==> config.mk <==
export PLATFORM = asap7
export DESIGN_NAME = vpifo_task_scheduler
export DESIGN_NICKNAME = d
export VERILOG_FILES = /design/src/rtl/vpifo_pkg.sv /design/src/rtl/vpifo_task_scheduler_rr_arbiter.sv /design/src/rtl/vpifo_task_scheduler.sv
export SDC_FILE = /design/constraint.sdc
export NUM_CORES = 1
export LEC_CHECK = 0
export BUFFER_PORTS_ARGS = -buffer_cell BUFx3_ASAP7_75t_R
export CORE_UTILIZATION = 30
export CORNER = TC
export CTS_BUF_LIST = BUFx4_ASAP7_75t_R
export DETAILED_ROUTE_END_ITERATION = 8
export GPL_TIMING_DRIVEN = 0
export SLEW_MARGIN = 20
export SYNTH_ARGS = -nofsm -noshare
export SYNTH_HDL_FRONTEND = slang
export SYNTH_SLANG_ARGS = --single-unit
==> constraint.sdc <==
# times in ps, capacitances in fF
create_clock -name i_clk -period 320 [get_ports i_clk]
set_clock_uncertainty 20 [all_clocks]
set_input_delay 80 -clock i_clk [delete_from_list [all_inputs] [get_ports i_clk]]
set_output_delay 80 -clock i_clk [all_outputs]
set_load 1 [all_outputs]
==> src/rtl/vpifo_pkg.sv <==
// Shared sizing helpers and tree-to-slot mapping for the vPIFO task scheduler.
package vpifo_pkg;

  // Index widths collapse to 1 bit when only one value exists.
  function automatic int unsigned clog2_min1(input int unsigned n);
    return (n > 1) ? $clog2(n) : 1;
  endfunction

  function automatic int unsigned data_width(input int unsigned ptw, input int unsigned mtw);
    return ptw + mtw;
  endfunction

  function automatic int unsigned cool_width(input int unsigned cooldown);
    return clog2_min1(cooldown + 1);
  endfunction

  function automatic int unsigned slot_of_tree(input int unsigned t, input int unsigned level);
    return t % level;
  endfunction

  function automatic int unsigned idx_of_tree(input int unsigned t, input int unsigned level);
    return t / level;
  endfunction

  function automatic int unsigned tree_of(input int unsigned k, input int unsigned r,
                                          input int unsigned level);
    return k * level + r;
  endfunction

endpackage

==> src/rtl/vpifo_task_scheduler_rr_arbiter.sv <==
// Rotating-priority arbiter: the first requester at or after ptr_i wins.
module rr_arbiter
  import vpifo_pkg::*;
#(
  parameter int unsigned N  = 2,
  localparam int unsigned PW = clog2_min1(N)
) (
  input  logic [N-1:0]  req_i,
  input  logic [PW-1:0] ptr_i,
  output logic [N-1:0]  gnt_o,
  output logic [PW-1:0] gnt_idx_o,
  output logic [PW-1:0] ptr_next_o,
  output logic          valid_o
);

  int unsigned k;
  logic        found;

  always_comb begin
    gnt_o      = '0;
    gnt_idx_o  = '0;
    ptr_next_o = ptr_i;
    found      = 1'b0;
    k          = 0;
    for (int unsigned i = 0; i < N; i++) begin
      k = (32'(ptr_i) + i) % N;
      if (!found && req_i[k]) begin
        found      = 1'b1;
        gnt_o[k]   = 1'b1;
        gnt_idx_o  = PW'(k);
        ptr_next_o = PW'((k + 1) % N);
      end
    end
    valid_o = found;
  end

endmodule

==> src/rtl/vpifo_task_scheduler.sv <==
// Admission scheduler: per-RPU round-robin over the trees rooted there, with ring-busy
// back-off and a per-tree pop cooldown.
module vpifo_task_scheduler
  import vpifo_pkg::*;
#(
  parameter int unsigned PTW      = 16,
  parameter int unsigned MTW      = 0,
  parameter int unsigned LEVEL    = 4,
  parameter int unsigned TREE_NUM = 8,
  parameter int unsigned COOLDOWN = LEVEL,
  localparam int unsigned DW = data_width(PTW, MTW),
  localparam int unsigned TW = clog2_min1(TREE_NUM)
) (
  input  logic                          i_clk,
  input  logic                          i_arst_n,
  input  logic [TREE_NUM-1:0]           i_req_valid,
  input  logic [TREE_NUM-1:0]           i_req_is_push,
  input  logic [TREE_NUM-1:0][DW-1:0]   i_req_data,
  output logic [TREE_NUM-1:0]           o_req_ready,
  input  logic [LEVEL-1:0]              i_slot_busy,
  output logic [LEVEL-1:0]              o_rpu_push,
  output logic [LEVEL-1:0]              o_rpu_pop,
  output logic [LEVEL-1:0][TW-1:0]      o_rpu_tree_id,
  output logic [LEVEL-1:0][DW-1:0]      o_rpu_push_data,
  output logic [TREE_NUM-1:0]           o_cooling
);

  localparam int unsigned K  = TREE_NUM / LEVEL;
  localparam int unsigned PW = clog2_min1(K);
  localparam int unsigned CW = cool_width(COOLDOWN);

  logic [LEVEL-1:0][PW-1:0]    ptr_q, ptr_d;
  logic [TREE_NUM-1:0][CW-1:0] cool_q, cool_d;
  logic [LEVEL-1:0]            push_q, push_d, pop_q, pop_d;
  logic [LEVEL-1:0][TW-1:0]    id_q, id_d;
  logic [LEVEL-1:0][DW-1:0]    data_q, data_d;

  logic [K-1:0]  slot_req [LEVEL];
  logic [K-1:0]  slot_gnt [LEVEL];
  logic [PW-1:0] slot_idx [LEVEL];
  logic [PW-1:0] slot_nxt [LEVEL];
  logic          slot_any [LEVEL];

  int unsigned t_req, t_gnt;

  // Reset gates eligibility so ready stays low while i_arst_n is asserted.
  always_comb begin
    t_req = 0;
    for (int unsigned r = 0; r < LEVEL; r++) begin
      slot_req[r] = '0;
      for (int unsigned k = 0; k < K; k++) begin
        t_req = tree_of(k, r, LEVEL);
        slot_req[r][k] = i_arst_n & i_req_valid[t_req] & (cool_q[t_req] == '0) &
                         ~i_slot_busy[r];
      end
    end
  end

  for (genvar r = 0; r < LEVEL; r++) begin : g_slot
    rr_arbiter #(
      .N (K)
    ) u_arb (
      .req_i      (slot_req[r]),
      .ptr_i      (ptr_q[r]),
      .gnt_o      (slot_gnt[r]),
      .gnt_idx_o  (slot_idx[r]),
      .ptr_next_o (slot_nxt[r]),
      .valid_o    (slot_any[r])
    );
  end

  always_comb begin
    o_req_ready = '0;
    ptr_d       = ptr_q;
    push_d      = '0;
    pop_d       = '0;
    id_d        = '0;
    data_d      = '1;
    t_gnt       = 0;
    for (int unsigned r = 0; r < LEVEL; r++) begin
      if (slot_any[r]) begin
        t_gnt              = tree_of(32'(slot_idx[r]), r, LEVEL);
        o_req_ready[t_gnt] = 1'b1;
        ptr_d[r]           = slot_nxt[r];
        id_d[r]            = TW'(t_gnt);
        push_d[r]          = i_req_is_push[t_gnt];
        pop_d[r]           = ~i_req_is_push[t_gnt];
        if (i_req_is_push[t_gnt]) data_d[r] = i_req_data[t_gnt];
      end
    end
  end

  always_comb begin
    cool_d = cool_q;
    for (int unsigned t = 0; t < TREE_NUM; t++) begin
      if (o_req_ready[t] && !i_req_is_push[t]) begin
        cool_d[t] = CW'(COOLDOWN);
      end else if (cool_q[t] != '0) begin
        cool_d[t] = cool_q[t] - 1'b1;
      end
      o_cooling[t] = (cool_q[t] != '0);
    end
  end

  always_ff @(posedge i_clk or negedge i_arst_n) begin
    if (!i_arst_n) begin
      ptr_q  <= '0;
      cool_q <= '0;
      push_q <= '0;
      pop_q  <= '0;
      id_q   <= '0;
      data_q <= '1;
    end else begin
      ptr_q  <= ptr_d;
      cool_q <= cool_d;
      push_q <= push_d;
      pop_q  <= pop_d;
      id_q   <= id_d;
      data_q <= data_d;
    end
  end

  assign o_rpu_push      = push_q;
  assign o_rpu_pop       = pop_q;
  assign o_rpu_tree_id   = id_q;
  assign o_rpu_push_data = data_q;

endmodule

After elaboration in Yosys (flattened, before gate mapping)
Cells that the tools add are included.
- latch bits: 0
- bits in registers: 112
- output and inout bits: 100
- bits of input ports: 150
- memories kept: 0
- memory bits (writable): 0
- ROM bits: 0
- shift operators: 0
- equal/unequal tests: 0
- mux-type cells: 104
- reduce and logical (&&, ||, !) cells: 60
- multiply operators: 0
- $add $sub $neg: 19
- $lt $le $gt $ge: 16
- bitwise gates (word level): 35
- divide/modulo/power cells: 0
- operator list (operator ; number):
    $mux 16 ; 13
    $bmux 16 s3 ; 3
    $mux 3 ; 20
    $mux 1 ; 57
    $and 1x1->1 ; 24
    $logic_not 3->1 ; 8
    $mux 8 ; 3
    $or 8x8->8 ; 3
    $reduce_bool 2->1 ; 12
    $reduce_bool 3->1 ; 8
    $sub 3x1->3 const B ; 8
    $logic_and 1x1->1 ; 16
    $lt 1x2->1 const B ; 8
    $ge 4x1->1 const B ; 3
    $logic_not 1->1 ; 12
    $lt 4x4->1 const B ; 3
    $bmux 1 s3 ; 3
    $demux 1 s3 ; 3
    $add 1x1->1 const B ; 8
    $add 3x2->4 const B ; 2
    $not 1->1 ; 8
    $reduce_and 2->1 ; 4
    $mux 5 ; 1
    $add 3x1->4 const B ; 1
    3 further kinds ; 3

Logic depth before layout (Yosys ltp)
Gate-level depths: netlist of the first run.
- word-level depth: 22
- mapped depth: 8
- depth with buffers taken out: 5

Modules after synthesis
Synthesis of the first run repeated with hierarchy kept, for this count alone.
- cells, all modules: 637
- area, all modules: 80.219 um2
- modules (own cells, without submodules) (module ; area an instance (um2) ; times used ; cells an instance):
    vpifo_task_scheduler ; 77.653 ; 1 ; 609
    rr_arbiter ; 0.642 ; 4 ; 7

Least setup slack after synthesis of the first run
No wires, ideal clock.
- kind: reg2out
- from: reg cool_q[0] (netlist bit)
- to: out o_req_ready[4]
- cell stages (with the launch flop): 8
- setup slack: -36.3 ps
- arrival: 256.3 ps
- data required time: 220.0 ps
- cell sequence: DFFASRHQNx1 -> AND3x1 -> INVx2 -> OR4x1 -> BUFx3 -> BUFx2 -> NAND2x1 -> INVx1
- longest elaborated chain between the ends: 20
- ends and longest elaborated chain (item ; RTL line ; RTL):
    start: declaration ; vpifo_task_scheduler.sv:33 ; logic [TREE_NUM-1:0][CW-1:0] cool_q, cool_d;
    start signal: assignment ; vpifo_task_scheduler.sv:115 ; cool_q <= cool_d;
    $logic_not 3->1 (*) ; vpifo_task_scheduler.sv:53 ; slot_req[r][k] = i_arst_n & i_req_valid[t_req] & (cool_q[t_req] == '0) &
    $and 1x1->1 (*) (2 in a row) ; vpifo_task_scheduler.sv:53 ;
    $mux 1 (implied by the code) (2 in a row) ; vpifo_task_scheduler_rr_arbiter.sv:27 ; if (!found && req_i[k]) begin
    $mux 1 ; vpifo_task_scheduler_rr_arbiter.sv:27 ;
    $logic_not 1->1 ; vpifo_task_scheduler_rr_arbiter.sv:27 ;
    $logic_and 1x1->1 ; vpifo_task_scheduler_rr_arbiter.sv:27 ;
    $mux 1 ; vpifo_task_scheduler_rr_arbiter.sv:27 ;
    $lt 3x4->1 (implied by the code) or $ge 3x1->1 (tied branches) ; vpifo_task_scheduler.sv:83 ; o_req_ready[t_gnt] = 1'b1;
    [... 2 more ...] ; n/a ;
    $demux 1 s1 ; vpifo_task_scheduler.sv:83 ;
    $mux 5 (*) ; vpifo_task_scheduler.sv:81 ; if (slot_any[r]) begin
    $or 8x8->8 (no line) ; n/a ;
    $mux 8 (*) ; vpifo_task_scheduler.sv:81 ;
    $or 8x8->8 (no line) ; n/a ;
    $mux 8 (*) ; vpifo_task_scheduler.sv:81 ;
    $or 8x8->8 (no line) ; n/a ;
    $mux 8 (*) ; vpifo_task_scheduler.sv:81 ;
    end: declaration ; vpifo_task_scheduler.sv:19 ; output logic [TREE_NUM-1:0] o_req_ready,
Every way passes the cells marked *; elsewhere a longest branch is shown, timed or not. The select of a mux whose other input is x is not followed.

Final worst setup path of the first run
- from: reg cool_q[7] (netlist bit)
- to: out o_req_ready[2]
- longest elaborated chain between the ends: 18
- ends and longest elaborated chain (item ; RTL line ; RTL):
    $logic_not 3->1 (*) ; vpifo_task_scheduler.sv:53 ;
    $and 1x1->1 (*) (2 in a row) ; vpifo_task_scheduler.sv:53 ;
    $mux 1 (implied by the code) (2 in a row) ; vpifo_task_scheduler_rr_arbiter.sv:27 ;
    $mux 1 ; vpifo_task_scheduler_rr_arbiter.sv:27 ;
    $logic_not 1->1 ; vpifo_task_scheduler_rr_arbiter.sv:27 ;
    $logic_and 1x1->1 ; vpifo_task_scheduler_rr_arbiter.sv:27 ;
    $mux 1 ; vpifo_task_scheduler_rr_arbiter.sv:27 ;
    $add 3x2->4 ; vpifo_pkg.sv:27 ; return k * level + r;
    $ge 4x1->1 (implied by the code) or $lt 4x4->1 (tied branches) ; vpifo_task_scheduler.sv:83 ;
    $logic_and 1x1->1 (implied by the code) ; vpifo_task_scheduler.sv:83 ;
    $mux 1 (implied by the code) ; vpifo_task_scheduler.sv:83 ;
    $demux 1 s3 ; vpifo_task_scheduler.sv:83 ;
    $or 8x8->8 (no line) ; n/a ;
    $mux 8 (*) ; vpifo_task_scheduler.sv:81 ;
    $or 8x8->8 (no line) ; n/a ;
    $mux 8 (*) ; vpifo_task_scheduler.sv:81 ;
Marked as above.

==> results of run 1 <==
==> registers in the layout (all words and copies together), names as in the netlist <==
| register | flops |
|---|---|
| o_rpu_push_data | 64 |
| cool_q | 24 |
| o_rpu_push | 4 |
| o_rpu_tree_id | 7 |
| ptr_q | 4 |
| o_rpu_pop | 4 |
==> logic make-up after synthesis <==
group                  Yosys count
buffers and inverters          189
AND/OR/NAND/NOR                174
AO/OA/AOI/OAI                  116
flip-flops                     107
other                            2
==> path summary, 6_finish.rpt <==
path	endpoint	slack, ps	cells after the start
min in group asynchronous	ptr_q[1]	23	3
max in group asynchronous	o_rpu_push_data[52]	175	3
worst max-delay path	o_req_ready[2]	-86	6
worst min-delay path	o_rpu_push_data[3]	5	3
worst min register to register	ptr_q[3]	44	1
worst max register to register	o_rpu_push_data[62]	-20	8
==> power breakdown <==
group / internal [uW] / total [uW] / switching (uW)
sequential: 402 / 432 / 30.3
combinational: 346 / 591 / 245
clock: 65.1 / 217 / 152
==> metrics by stage <==
stage | instance area (um^2) | utilization | setup TNS, ps
finish | 124 | 0.471 | -1057
global route | 124 | 0.471 | -1588
CTS | 122 | 0.463 | -1338
detailed placement | 111 | 0.421 | -9553
global placement | 110 | 0.418 | -22415
floorplan | 85.4 | - | -9.81
==> placed cells by master (no fill, tap or decap), types with 4 or more instances in the layout <==
| master | instances |
|---|---|
| BUFx3 | 292 |
| AND5x1 | 6 |
| AND3x1 | 68 |
| INVx1 | 132 |
| BUFx12f | 10 |
| BUFx4 | 9 |
| OAI21x1 | 30 |
| TIELOx1 | 4 |
| AND2x2 | 11 |
| AND4x1 | 5 |
| BUFx6f | 31 |
| DFFASRHQNx1 | 107 |
| AO32x1 | 4 |
| TIEHIx1 | 107 |
| NAND2x1 | 5 |
| AOI21x1 | 17 |
| INVx2 | 12 |
| OR4x1 | 7 |
| NAND2x2 | 7 |
| OR3x1 | 53 |
| OA21x2 | 48 |
| OR5x1 | 4 |
| AO21x1 | 10 |
| BUFx2 | 39 |
==> worst max-delay path, stage by stage (launching register included) <==
cell and delay (ps):
DFFASRHQNx1 69, AND3x1 34, INVx2 13, OR5x1 57
NAND2x2 21, AND2x2 23, BUFx3 16
==> final cells by class <==
cell class                      count  area [um^2]  share of cell area
Tie cell                          111         4.86              0.0390
Tap cell                          120         3.50              0.0281
Sequential cell                   107         40.6               0.326
Inverter                          145         6.62              0.0532
Timing Repair Buffer              343         33.2               0.267
Multi-Input combinational cell    290         29.3               0.236
Clock inverter                      7        0.933             0.00750
Buffer                             37         4.49              0.0361
Clock buffer                        9        0.919             0.00738
==> layer usage <==
layer | up-vias | part of all wire
M7 | - | 0
M2 | 3565 | 0.35
M1 | 2696 | -
M5 | 0 | 0.098
M6 | 0 | 0
M3 | 419 | 0.48
M4 | 195 | 0.074
==> timing repair <==
item / CTS / global route
endpoints found under the hold margin: 41 / 3
hold buffers: 20 / 3
gates resized for setup: 50 / 34
setup endpoints to repair: 80 / 83
pin swaps: 25 / 15
cloned: 3 / 3
setup buffers: 51 / 23
==> qor.yml, run 1 <==
clk_latency_ps: 71
fp.dieH_um: 18.4
finalSetupViolCount: 57
syn_inst: 588
synthTopCellsByCount: "141 x INVx1, 107 x DFFASRHQNx1, 69 x AND3x1, 53 x OR3x1, 48 x OA21x2"
syn_area_um2: 80.2
synth_area_per_cell_um2: 0.136
use_m3: 0.153
cellLeakagePower_uw: 0.119
status: "finished with violations"
wl_mm: 2.23
r2r_start: "cool_q[22]"
drtIter0Drc: 96
violations: "setup timing"
fin_ws_ps: -86.1
yosys.area.top_type: "DFFASRHQNx1"
postRouteAntennaNets: 0
htree_levels: 3
p_per_area_mw_per_mm2: 9970
vdd_drop_max_mv: 3.53
critPathLaunch: "cool_q[7]"
cts-buffers-inserted: 9
required_ps: 220
max_clock_freq_mhz: 2460
synth_xor_area_frac: 0
ys_seq_elements: 107
path_clk_slew_ps: 38
synth_comb_area_leader: "simple AND/OR/NAND/NOR gates"
instances_no_fill: 1169
crit_fanout: 4
whs_ps: 4.65
grt_pass1_vias: 6692
drt-pass1-iter-count: 4
die_width_um: 18.4
wl_m2_um: 781
period_share: 1.27
via_per_inst: 5.88
cp.arrival_ps: 306
seq_area_frac_synth: 0.506
drc: 0
grt-busiest-layer: "M2"
io_pins: 250
grt_pass1_wl_mm: 3.39
dieArea_um2: 337
worstSetupPathType: "flip-flop to output port"
m4_length_um: 165
rsz0062_at_grt: "true"
cts_tree: "done"
clock_sinks: 107
routabilityCongestion: 0.557
overflow: 0
synth_compound_area_frac: 0.158
initial_core_util: 0.304
fin_crit_ps: 406
synth-simple-area-share: 0.200
rows: 60
slew_headroom: 0.558
place_inst: 1064
synth_cell_types: 28
crit_path_end_kind: "output port"
fp.coreArea_um2: 264
yosysWarningCount: 1
wl_m3_mm: 1.06
wl_per_cell_um: 1.91
cts_buffer_depth: 2
synth_fa_ha_area_frac: 0
antenna_cells: 0
maxSlewViolCount: 0
start_kind: "flip-flop"
synth.most_common_cell: "INVx1"
synth.top_cells.by_area: "DFFASRHQNx1 51%, INVx1 7.7%, AND3x1 7.5%, OA21x2 6.1%, OR3x1 5.8%"
m4_usage: 0.0238
place_ws_ps: -162
cap_viol_max_count: 0
worstMarginPinSlew_ps: 141
grt_max_degree: 47
port_buffers: 245
synth-main-ff-cell: "DFFASRHQNx1"
worstHoldStart: "i_req_data[3]"
dpl.hpwl_mm: 1.61
vias: 6875
n_fill_cell: 1433
hold_viol: 0
hp-class: "primary input to flip-flop"
p_total_uw: 1240
root_buffer: "BUFx4"
synth_top_area_frac: 0.506
m2_usage: 0.160
synthToLayoutAreaGrowth_pct: 55.1
async_flop_share: 1.00
grt_usage: 0.0781
fin_nets: 1194
drive_gt1_frac: 0.466
No activity file was read; power rests on OpenSTA's default activity.
==> run 2, diff against run 1 <==
--- a/config.mk
+++ b/config.mk
@@ -11,6 +11,7 @@
 export CTS_BUF_LIST = BUFx4_ASAP7_75t_R
 export DETAILED_ROUTE_END_ITERATION = 8
 export GPL_TIMING_DRIVEN = 0
+export PLACE_DENSITY = 0.66
 export SLEW_MARGIN = 20
 export SYNTH_ARGS = -nofsm -noshare
 export SYNTH_HDL_FRONTEND = slang
==> run 2 against run 1 <==
  * Sequential share of layout area grew 0.36 points
  * Count of clock-buffer cells in the layout is the same
  * First-iteration DRC count grew 36%
  * Wire length grew 2.2%
  * Highest routed layer unchanged
  * Hold slack lost 0.16 ps
  * The run still ends with setup timing unresolved
==> qor.yml, run 2 (synthesis results as in run 1) <==
place_inst: 1064
max_clock_freq_mhz: 2480
layout_common_cells: "297 x BUFx3, 132 x INVx1, 107 x DFFASRHQNx1, 107 x TIEHIx1, 68 x AND3x1"
grt_max_degree: 23
root_buffer: "BUFx4"
synthToLayoutAreaGrowth_pct: 53.4
wl_per_cell_um: 1.95
final_common_cell: "BUFx3"
hold_viol: 0
clk_latency_ps: 71
worstMarginPinSlew_ps: 76.1
cts-buffers-inserted: 9
wl_m3_mm: 1.10
cts_buffer_depth: 2
required_ps: 220
worstSetupPathType: "flip-flop to output port"
drc: 0
drtIter0Drc: 131
maxSlewViolCount: 0
rows: 60
drt-pass1-iter-count: 2
final_util: 0.466
r2r_start: "cool_q[17]"
fp.dieH_um: 18.4
finalSetupViolCount: 43
wl_m2_um: 793
holdPathEnd: "o_rpu_push_data[15]"
largest_reg_flops: 64
p_per_area_mw_per_mm2: 9800
clock_sinks: 107
via_per_inst: 6.04
port_buffers: 245
cts_tree: "done"
fin_crit_ps: 403
htree_levels: 3
critPathLaunch: "cool_q[8]"
vias: 7048
path_clk_slew_ps: 33
place_ws_ps: -170
setup-tns-final_ps: -792
fin_ws_ps: -83.0
postRouteAntennaNets: 0
cp.arrival_ps: 303
routabilityCongestion: 0.543
violations: "setup timing"
die_width_um: 18.4
slew_headroom: 0.762
fin_nets: 1192
r2r-end: "o_rpu_push_data[27]"
hp-class: "primary input to flip-flop"
dpl.hpwl_mm: 1.62
vdd_drop_max_mv: 3.35
grt_pass1_wl_mm: 3.47
antenna_cells: 0
status: "finished with violations"
cap_viol_max_count: 0
worstHoldStart: "i_req_data[15]"
grt_usage: 0.0796
cellLeakagePower_uw: 0.115
wl_mm: 2.28
initial_core_util: 0.304
crit_path_end_kind: "output port"
period_share: 1.26
n_fill_cell: 1415
drive_gt1_frac: 0.464
hold_depth: 3
rr_worst_depth: 9
placed_cell_area_um2: 111
instances_no_fill: 1167
rsz0062_at_grt: "true"
crit_fanout: 5
start_kind: "flip-flop"
overflow: 0
fp.coreArea_um2: 264
final_area_um2: 123
io_pins: 250
grt_pass1_vias: 6806
dieArea_um2: 337
top_layer_used: "M5"
m4_length_um: 176
reg2reg_slack_ps: -13
## run 2: changes by cell type in the layout (fill, tap and decap cells not counted), sizes merged
cell,before,now
INV,151,152
CKINVDC,1,0
BUF,389,387
## run 2: worst max-delay path by stage
stage                     slack (ps)              to
after floorplan                  -10  o_req_ready[4]
after global placement          -286  o_req_ready[4]
after detailed placement        -170  o_req_ready[4]
after CTS                        -88  o_req_ready[2]
after global routing             -93  o_req_ready[1]
final                            -83  o_req_ready[2]
## run 2: final cells by class
class,count,area (um^2),area share
tie,111,4.86,0.0395
buffer,35,4.14,0.0336
sequential,107,40.6,0.330
clock inverter,7,0.656,0.00533
multi-input combinational,290,29.1,0.237
tap,120,3.50,0.0284
inverter,145,6.62,0.0538
timing repair buffer,343,32.7,0.265
clock buffer,9,0.919,0.00746
## run 2: timing repair
action	4_1_cts	5_1_grt
pin swaps	17	21
setup endpoints to repair	88	56
hold buffers	20	2
hold endpoints to repair	42	2
setup buffers	41	28
resized for setup	33	23
cloned	5	4
## run 2: where the power goes
group | total, uW | switching, uW | internal [uW]
Combinational | 569 | 243 | 325
Clock | 207 | 144 | 63.3
Sequential | 430 | 28.0 | 402
Total | 1210 | 415 | 790
## run 2: per-layer routing
metal | up-vias | track usage
M1 | 2692 | -
M2 | 3688 | 0.165
M3 | 471 | 0.158
M4 | 197 | 0.0214
M5 | 0 | 0.0487
M6 | 0 | 0
M7 | - | 0
## run 2: worst max-delay path, cell delays in order (launching register included)
cell         delay (ps)
DFFASRHQNx1          66
AND3x1               34
INVx2                13
OR5x1                55
NAND2x2              26
AND2x2               23
BUFx3                16
## run 2: per-stage QoR
stage	hold WS (ps)	power, uW
floorplan	33.3	719
global placement	39.4	875
detailed placement	41.2	881
CTS	0.341	1170
global route	0.395	1250
finish	4.49	1210
==> run 3, diff against run 2 <==
--- a/config.mk
+++ b/config.mk
@@ -5,13 +5,14 @@
 export SDC_FILE = /design/constraint.sdc
 export NUM_CORES = 1
 export LEC_CHECK = 0
+export ABC_AREA = 1
 export BUFFER_PORTS_ARGS = -buffer_cell BUFx3_ASAP7_75t_R
 export CORE_UTILIZATION = 30
 export CORNER = TC
 export CTS_BUF_LIST = BUFx4_ASAP7_75t_R
 export DETAILED_ROUTE_END_ITERATION = 8
 export GPL_TIMING_DRIVEN = 0
-export PLACE_DENSITY = 0.66
+export PLACE_DENSITY = 0.65
 export SLEW_MARGIN = 20
 export SYNTH_ARGS = -nofsm -noshare
 export SYNTH_HDL_FRONTEND = slang
==> run 3 against run 2 <==
  * The flow still finishes with violations (setup timing)
  * Largest cell class unchanged
  * Sequential power up 4%
  * Sequential cell count is the same
  * Non-clock buffer count rose by 8
  * Clock power is 5% higher
==> qor.yml, run 3 <==
root_buffer: "BUFx4"
place_inst: 1104
hold_viol: 0
period_share: 1.18
pwr-share-clk: 0.166
worstMarginPinSlew_ps: 126
dpl.hpwl_mm: 1.58
cellLeakagePower_uw: 0.116
cts-buffers-inserted: 9
fin_crit_ps: 378
r2r-end: "o_rpu_push_data[58]"
power_frac_seq: 0.342
maxSlewViolCount: 0
fin_nets: 1253
final_common_cell: "BUFx3"
layout_common_cells: "311 x BUFx3, 174 x INVx1, 136 x AOI21x1"
wl_m3_mm: 1.03
hp-class: "primary input to flip-flop"
grt_max_degree: 22
die_width_um: 19.3
grt_pass1_wl_mm: 3.36
reg2reg_slack_ps: 9
postRouteAntennaNets: 0
finalSetupViolCount: 13
rsz0062_at_grt: "true"
overflow: 0
grt_pass1_vias: 6779
synth_cell_types: 24
wl_mm: 2.17
clk_latency_ps: 71
switchingPower_uw: 511
wl_m2_um: 771
fp.dieH_um: 19.3
r2r_start: "cool_q[22]"
via_per_inst: 5.53
path_clk_slew_ps: 33
yosys.area.top_type: "DFFASRHQNx1"
grt_usage: 0.0717
drc: 0
p_per_area_mw_per_mm2: 9790
htree_levels: 3
cp.arrival_ps: 278
routabilityCongestion: 0.544
synthToLayoutAreaGrowth_pct: 49.2
syn_area_um2: 89.7
drive_gt1_frac: 0.441
dieArea_um2: 372
slew_headroom: 0.607
wl_per_cell_um: 1.76
placed_cell_area_um2: 121
required_ps: 220
synthTopCellsByCount: "174 x INVx1, 136 x AOI21x1, 107 x DFFASRHQNx1, 45 x NAND2x2, 36 x NAND2x1"
drtIter0Drc: 52
cts_buffer_depth: 2
m4_length_um: 254
rows: 63
vdd_drop_max_mv: 2.61
clock_sinks: 107
fp.coreArea_um2: 293
syn_inst: 622
hold_depth: 3
yosysWarningCount: 1
worstSetupPathType: "flip-flop to output port"
p_comb_frac: 0.492
synth.top_cells.by_area: "DFFASRHQNx1 45%, AOI21x1 18%, INVx1 8.5%, NAND2x2 7.3%, NAND2x1 3.5%"
cts_tree: "done"
instances_no_fill: 1234
start_kind: "flip-flop"
max_clock_freq_mhz: 2650
rr_worst_depth: 9
worstHoldStart: "i_req_data[72]"
p_int_uw: 799
seq_area_frac_synth: 0.452
final_area_um2: 134
synth_top_area_frac: 0.452
drt-pass1-iter-count: 3
port_buffers: 245
switching_share: 0.390
vias: 6824
status: "finished with violations"
crit_fanout: 4
largest_reg_flops: 64
synth.most_common_cell: "INVx1"
holdPathEnd: "o_rpu_push_data[8]"
async_flop_share: 1.00
cap_viol_max_count: 0
antenna_cells: 0
synth-main-ff-cell: "DFFASRHQNx1"
fin_ws_ps: -57.7
initial_core_util: 0.306
io_pins: 250
crit_path_end_kind: "output port"
synth_area_per_cell_um2: 0.144
violations: "setup timing"
ys_seq_elements: 107
## run 3: timing repair
action,CTS,global route
pin swaps,24,14
hold buffers,12,24
setup buffers,57,22
resized for setup,19,7
endpoints found under the setup margin,94,22
gates cloned,4,0
endpoints found under the hold margin,48,24
## run 3: how the worst max path moves through the flow
stage	start	to	slack [ps]
CTS	cool_q[15]	o_req_ready[1]	-71
global placement	i_arst_n	o_req_ready[0]	-288
detailed placement	i_arst_n	o_req_ready[1]	-206
global route	cool_q[15]	o_req_ready[1]	-71
floorplan	i_arst_n	o_req_ready[1]	-0.3
finish	cool_q[15]	o_req_ready[1]	-58
## run 3: layer usage
metal | vias to the layer above | share of wire | track usage
M7 | - | 0 | 0
M6 | 0 | 0 | 0
M5 | 0 | 0.051 | 0.0240
M4 | 132 | 0.12 | 0.0372
M3 | 384 | 0.48 | 0.142
M2 | 3604 | 0.36 | 0.149
M1 | 2704 | - | -
## run 3: cells by family (layout without fill, tap and decap cells)
group,after synthesis,after routing,synth area share
flip-flops,107,107,0.452
other,2,111,0.000975
AND/OR/NAND/NOR,145,145,0.211
AO/OA/AOI/OAI,164,164,0.209
buffers and inverters,204,581,0.127
## run 3: power groups by stage
stage                     registers (uW)  clock network [uW]  logic [uW]
after floorplan                      463                   0         338
after global placement               467                   0         496
after detailed placement             468                   0         502
after CTS                            448                 223         612
after global routing                 451                 234         677
final                                447                 218         645
## run 3: worst max-delay path: stages, from the launching register on
cell and delay, ps:
DFFASRHQNx1 74, AND2x4 30, NAND2x2 14, NOR2x2 23, AOI21x1 31, NOR2x2 14, BUFx3 20
## run 3: final cells by class
cell class / instances / area, um^2
Clock buffer: 9 / 0.919
Timing Repair Buffer: 365 / 33.5
Tap cell: 126 / 3.67
Multi-Input combinational cell: 309 / 37.9
Fill cell: 1531 / 159
Tie cell: 111 / 4.86
Inverter: 179 / 8.12
Clock inverter: 7 / 1.17
Buffer: 21 / 3.11
Sequential cell: 107 / 40.6
## run 3: metrics by stage
| step | total power [uW] | hold WS, ps | setup TNS [ps] | utilization | worst slack [ps] |
|---|---|---|---|---|---|
| 3_3_place_gp | 963 | 43.7 | -24420 | 0.410 | -288 |
| 2_1_floorplan | 801 | 33.3 | -0.324 | - | -0.324 |
| 3_5_place_dp | 969 | 42.9 | -15035 | 0.413 | -206 |
| 6_report | 1310 | 3.36 | -404 | 0.457 | -57.7 |
| 4_1_cts | 1280 | 0.109 | -493 | 0.445 | -70.7 |
| 5_1_grt | 1360 | 0.0280 | -567 | 0.457 | -71.3 |
